===== config.mk =====
export PLATFORM = ihp-sg13g2
export DESIGN_NAME = fwd_scoreboard
export DESIGN_NICKNAME = d
export VERILOG_FILES = /design/src/rtl/fwd_scoreboard.sv
export SDC_FILE = /design/constraint.sdc
export NUM_CORES = 1
export LEC_CHECK = 0
export ABC_AREA = 1
export BUFFER_PORTS_ARGS = -buffer_cell sg13g2_buf_2
export CAP_MARGIN = 20
export CORE_MARGIN = 20
export CORE_UTILIZATION = 55
export CTS_BUF_LIST = sg13g2_buf_8 sg13g2_buf_16
export DETAILED_ROUTE_END_ITERATION = 10
export GPL_TIMING_DRIVEN = 0
export PLACE_DENSITY = 0.87
export SLEW_MARGIN = 20
export SYNTH_ARGS = -nofsm -noshare
export SYNTH_HDL_FRONTEND = slang
export SYNTH_SLANG_ARGS = --single-unit

===== constraint.sdc =====
create_clock -name clk -period 2.7 [get_ports clk]
set_input_delay 0 -clock clk [delete_from_list [all_inputs] [get_ports clk]]
set_output_delay 0 -clock clk [all_outputs]
set_load 0.05 [all_outputs]

===== src/rtl/fwd_scoreboard.sv =====
// Forwarding / hazard scoreboard: tracks in-flight writes after ID and picks
// a registered EX forward select per source, or requests a load-use stall.
module fwd_scoreboard #(
    parameter int REG_LOG = 5,
    parameter int NUM_SRC = 3,
    parameter int DEPTH   = 3,
    parameter int LAT_W   = 2,
    parameter int CNT_W   = 32,
    localparam int SEL_W  = $clog2(DEPTH + 1)
) (
    input  logic                       clk,
    input  logic                       rst,
    input  logic [REG_LOG*NUM_SRC-1:0] rs_ID,
    input  logic [NUM_SRC-1:0]         rs_used_ID,
    input  logic                       issue_valid,
    input  logic [REG_LOG-1:0]         rd_ID,
    input  logic                       reg_write_ID,
    input  logic [LAT_W-1:0]           lat_ID,
    input  logic                       flush,
    input  logic                       stall_ext,
    output logic                       stall,
    output logic [SEL_W*NUM_SRC-1:0]   fwd_sel_EX,
    output logic [CNT_W-1:0]           stall_cnt
);

    localparam int MAX_LAT = DEPTH - 2;

    logic                     r_vld [1:DEPTH];
    logic [REG_LOG-1:0]       r_rd  [1:DEPTH];
    logic [LAT_W-1:0]         r_lat [1:DEPTH];
    logic [SEL_W*NUM_SRC-1:0] r_sel;
    logic [CNT_W-1:0]         r_cnt;

    logic [SEL_W*NUM_SRC-1:0] w_sel;
    logic [NUM_SRC-1:0]       w_hit;
    logic                     w_hzd;
    logic                     w_stall;
    logic                     w_issue;
    logic                     w_alloc;
    logic [LAT_W-1:0]         w_eff_lat;

    always_comb begin
        if (int'(lat_ID) > MAX_LAT)
            w_eff_lat = LAT_W'(MAX_LAT);
        else
            w_eff_lat = lat_ID;
    end

    // Scan youngest to oldest; WB stage is skipped since the regfile is write-first.
    always_comb begin
        w_sel = '0;
        w_hit = '0;
        w_hzd = 1'b0;
        for (int i = 0; i < NUM_SRC; i++) begin
            for (int k = 1; k < DEPTH; k++) begin
                if (!w_hit[i] && r_vld[k] && rs_used_ID[i] &&
                    (rs_ID[i*REG_LOG +: REG_LOG] != '0) &&
                    (r_rd[k] == rs_ID[i*REG_LOG +: REG_LOG])) begin
                    w_hit[i] = 1'b1;
                    if (k >= 1 + int'(r_lat[k]))
                        w_sel[i*SEL_W +: SEL_W] = SEL_W'(k + 1);
                    else
                        w_hzd = 1'b1;
                end
            end
        end
    end

    assign w_stall = w_hzd & issue_valid & ~flush;
    assign w_issue = issue_valid & ~w_stall & ~flush;
    assign w_alloc = w_issue & reg_write_ID & (rd_ID != '0);

    always_ff @(posedge clk or posedge rst) begin
        if (rst) begin
            for (int k = 1; k <= DEPTH; k++) begin
                r_vld[k] <= 1'b0;
                r_rd[k]  <= '0;
                r_lat[k] <= '0;
            end
            r_sel <= '0;
            r_cnt <= '0;
        end else if (!stall_ext) begin
            for (int k = DEPTH; k >= 2; k--) begin
                r_vld[k] <= r_vld[k-1];
                r_rd[k]  <= r_rd[k-1];
                r_lat[k] <= r_lat[k-1];
            end
            r_vld[1] <= w_alloc;
            r_rd[1]  <= rd_ID;
            r_lat[1] <= w_eff_lat;
            r_sel    <= w_issue ? w_sel : '0;
            if (w_stall && (r_cnt != '1))
                r_cnt <= r_cnt + 1'b1;
        end
    end

    assign stall      = w_stall;
    assign fwd_sel_EX = r_sel;
    assign stall_cnt  = r_cnt;

endmodule

**Word-level counts from Yosys, hierarchy flattened**

Index checks and enable logic that the tools add are counted.

- Bits of input ports: 31
- Bits in registers: 54
- Output and inout bits: 39
- Word-level logic and storage cells: 87

- Reductions and logical operators: 30
- Equality and inequality tests: 7
- Muxes and demuxes: 27
- $add $sub $neg: 3
- $lt $le $gt $ge: 3
- Bitwise gates (word level): 9

Operators by type and width:

| cell | count |
|---|---|
| $add A32 B1 Y32 const B | 1 |
| $ne A32 B32 Y1 const B | 1 |
| $eq A5 B5 Y1 | 6 |
| $logic_and A1 B1 Y1 | 22 |
| $mux W2 | 11 |
| $reduce_bool A5 Y1 | 4 |
| $mux W1 | 15 |
| $add A1 B2 Y3 const A | 2 |
| $and A1 B1 Y1 | 6 |
| $mux W6 | 1 |
| $ge A1 B3 Y1 const A | 1 |
| $ge A2 B3 Y1 const A | 1 |
| $logic_not A1 Y1 | 3 |
| $not A1 Y1 | 3 |
| $gt A2 B1 Y1 const B | 1 |
| $reduce_and A2 Y1 | 1 |

**Longest topological paths before layout**

- Word-level depth: 25
- Gate-level depth with buffers: 16
- Gate-level depth less buffers: 14

**Least setup slack after synthesis**

Ideal clock, no wire load.

- Path kind: flip-flop to flip-flop
- Start point: register r_cnt[0], in the netlist stall_cnt[0]
- End point: register r_cnt[4], in the netlist stall_cnt[4]
- Buffers on the path: 2
- Library setup time: 0.118 ns
- Clock period less this slack: 2.526 ns
- Required time: 2.582 ns
- Arrival time: 2.408 ns
- Setup slack: 0.174 ns
- Cell stages (with the launch flop): 17
- Cell sequence: dfrbpq_1 nand2_2 nor3_2 nand4_1 nor3_2 nand4_1 nor3_2 nand4_1 nor3_2 nand4_1 nor3_2 nand3_1 buf_4 nand2_2 buf_8 nand2_1 nand2_1

- Word-level cells in the longest chain between the ends: 3
- Elaborated cells between the ends (all ways): 4
- Classes of those cells: 1 x add/sub; 1 x eq/ne; 2 x reduce/logical

Ends and longest elaborated chain:

| element | RTL line | text |
|---|---|---|
| start, declared | 32 | `logic [CNT_W-1:0] r_cnt;` |
| start signal, assigned | 93 | `r_cnt <= r_cnt + 1'b1;` |
| branches (longest 3 deep; another with $add A32 B1 Y32) | - |  |

Several ways; the timed one is not identified.
A chain may end at the register's enable or synchronous reset.

**Final worst setup path**

- Start point: register r_cnt[1], in the netlist stall_cnt[1]
- End point: register r_cnt[17], in the netlist stall_cnt[17]

The elaborated chain is that of the path after synthesis.

==> reports/metrics.cfg <==
[critical_path]
crit_fanout=8
worstPathArrival_ns=2.58
critPathCaptureType=register
reg2reg_depth=19
crit_required_ns=2.75
r2r_start=stall_cnt[1]
regToRegSetupSlack_ns=0.17
worst_setup_path_start_kind=register
reg2reg_to=stall_cnt[17]
crit_type=reg2reg

[worst_hold_path]
hp-start=rd_ID[3]
hold_path_class=in2reg
hold_depth=3
whs_endpoint=r_rd[13]

[layout]
mostFrequentLayoutCells=94 x nand2_1, 71 x buf_2, 56 x inv_1, 53 x buf_1, 49 x dfrbpq_1
num_antenna_cells=0
fillers=419
syn_to_final_growth_pct=23.19
design_area_um2=6795
final_nets=549
layout_commonest_cell=nand2_1
final_layout_size_suffix_gt1_share_pct=18.62

[synth]
ys_warn_count=1
yosysUniqueCellTypes=26
synthesis.area_um2=5516
ys_ff_latch=51
synth_cells=388
syn_area_per_cell_um2=14.22
synth_nets=419
seq_area_frac_synth_pct=45.30

[power_and_ir_drop]
finalPower_mw=1.616
clkPwrFrac_pct=27.8
seq_power_share_pct=65.5
switching_share_pct=17.41
power_density_nw_per_um2=237.8
cellLeakagePower_nw=209.3
p_int_mw=1.334
comb_power_share_pct=6.7
p_sw_mw=0.2813
ir_drop_mv=3.334

[floorplan]
pin_count=70
initial_core_util_pct=58.46
die_y_um=140.1
taps=0
core_region_area_um2=9435
rows=25
die_area_um2=19640
die_w_um=140.1

[cts]
root_buffer=buf_8
clkLatencyLatePin_ns=0.18
htree_levels=3
clock_sinks=51
max-clock-path-buffers=2
clk_pin_slew_ns=0.03
cts_made_buffers=9
cts_tree=built

[global_routing]
grt_pass1_wl_mm=20.42
grt_pass1_vias=3022
antenna_found_initial=0
grt-ovfl-total=0
track_usage_pct=9.304
grt_max_degree=9

[detailed_routing]
drt_iter0_drc=286
viasPerCell=5.975
finalWirelength_mm=13.12
metal4_length_um=893
via_count=3113
ant_nets=0
metal3RoutedLength_mm=5.429
dr.pass1.iters=4
post_drt_wl_per_cell_um=25.18
dr.max_layer_used=Metal5
drt-metal2-wl_mm=6.794
drc=0

[timing]
tightest_slew_ns=0.3293
layout_setup_ws_ns=0.1722
drv_fanout=0
finalMaxSlewViolations=0
fmax_mhz=395.6
finClkSkew_ns=0.004905
setup_violations=0
post-route-min-period_ns=2.528
slew_headroom_pct=86.87
fin_crit_sh_pct=93.62
hold_viol_final=0
whs_ns=0.01384

[run]
maxCapViolCount=0

[placed_design]
post_dp_cell_area_um2=6285
gp_congestion=0.5173
pre_cts_ws_ns=-0.6372
port-buffer-count=68
dpl.hpwl_mm=9.550

[run_status]
status=finished clean

## cell usage after synthesis
| library cell | number | area, um^2 |
|---|---|---|
| nor2_1 | 14 | 101.6 |
| and2_1 | 2 | 18.14 |
| a21oi_1 | 12 | 108.9 |
| nand2_2 | 2 | 21.77 |
| o21ai_1 | 18 | 163.3 |
| a22oi_1 | 11 | 119.3 |
| a21o_1 | 1 | 12.70 |
| nor2b_1 | 3 | 27.22 |
| nand3_1 | 39 | 353.8 |
| nor3_2 | 5 | 81.65 |
| nand4_1 | 14 | 152.4 |
| or2_1 | 1 | 9.072 |
| xnor2_1 | 29 | 420.9 |
| buf_1 | 8 | 58.06 |
| dfrbpq_1 | 51 | 2498 |
| nand3b_1 | 3 | 38.10 |
| nor3_1 | 5 | 45.36 |
| nand2b_1 | 3 | 27.22 |
| buf_8 | 2 | 47.17 |
| nand2_1 | 95 | 689.5 |
| inv_1 | 51 | 277.6 |
| nor4_1 | 6 | 65.32 |
| xor2_1 | 9 | 130.6 |
| buf_4 | 1 | 14.52 |
| a221oi_1 | 1 | 14.52 |
| buf_2 | 2 | 18.14 |
## logic make-up after synthesis
family                 share of synthesized area [%]
AO/OA/AOI/OAI                                  7.592
XOR/XNOR                                       10.00
buffers and inverters                          7.533
flip-flops                                     45.30
AND/OR/NAND/NOR                                29.57
## metrics by stage
step           setup TNS (ns)  instances  util [%]
2_1_floorplan               0        388         -
3_3_place_gp                0        456     65.00
3_5_place_dp           -14.02        477     66.62
4_1_cts                     0        525     72.19
5_1_grt               -0.1428        521     72.02
6_report                    0        521     72.02
## worst max-delay path by stage
stage,depth (start not counted),end,startpoint
global placement,16,stall_cnt[18],stall_cnt[0]
floorplan,16,stall_cnt[4],stall_cnt[0]
global route,19,stall_cnt[4],stall_cnt[1]
finish,19,stall_cnt[17],stall_cnt[1]
CTS,19,stall_cnt[2],stall_cnt[1]
detailed placement,19,stall_cnt[2],stall_cnt[0]
## what timing repair did
item,CTS,global route
pin swaps,10,8
setup buffers,32,4
hold endpoints to repair,2,0
hold buffers,2,0
setup endpoints to repair,27,26
gates resized for setup,8,3
## sequential cells by signal, indices dropped and copies added (netlist names)
| name | count |
|---|---|
| r_rd | 10 |
| r_lat | 1 |
| r_vld | 2 |
| stall_cnt | 32 |
| fwd_sel_EX | 6 |
## critical path, cell delays in order, from the launching register on
cell and delay, ns:
dfrbpq_2 0.21, nand2_2 0.09, nor3_2 0.12, nand4_1 0.18
nor3_2 0.13, nand4_1 0.17, nor3_2 0.11, nand4_1 0.18
nor3_2 0.12, nand4_1 0.16, nor3_2 0.13, nand3_1 0.11
buf_4 0.10, buf_2 0.13, nand2_2 0.05, buf_4 0.12
buf_8 0.08, buf_4 0.11, nand2_1 0.06, nand2_1 0.04
## cell type report
type                            instances  area [um^2]  area share [%]
Buffer                                 13        137.9           2.029
Clock buffer                            9        212.3           3.124
Clock inverter                          5        27.22          0.4005
Inverter                               51        277.6           4.085
Multi-Input combinational cell        273         2609           38.40
Sequential cell                        51         2502           36.82
Timing Repair Buffer                  119         1029           15.14
## power groups by stage
stage               clock network, mW  registers (mW)  logic (mW)
floorplan                           0            1.07      0.0562
global placement                    0            1.07      0.0936
detailed placement                  0            1.07       0.103
CTS                             0.450            1.06       0.106
global route                    0.480            1.06       0.119
finish                          0.449            1.06       0.108
## routing by layer
metal,vias to the layer above,track usage [%]
Metal1,1575,-
Metal2,1387,25.26
Metal3,149,13.35
Metal4,2,0.1432
Metal5,-,0
Note: power is estimated with default switching activity, not from simulation.
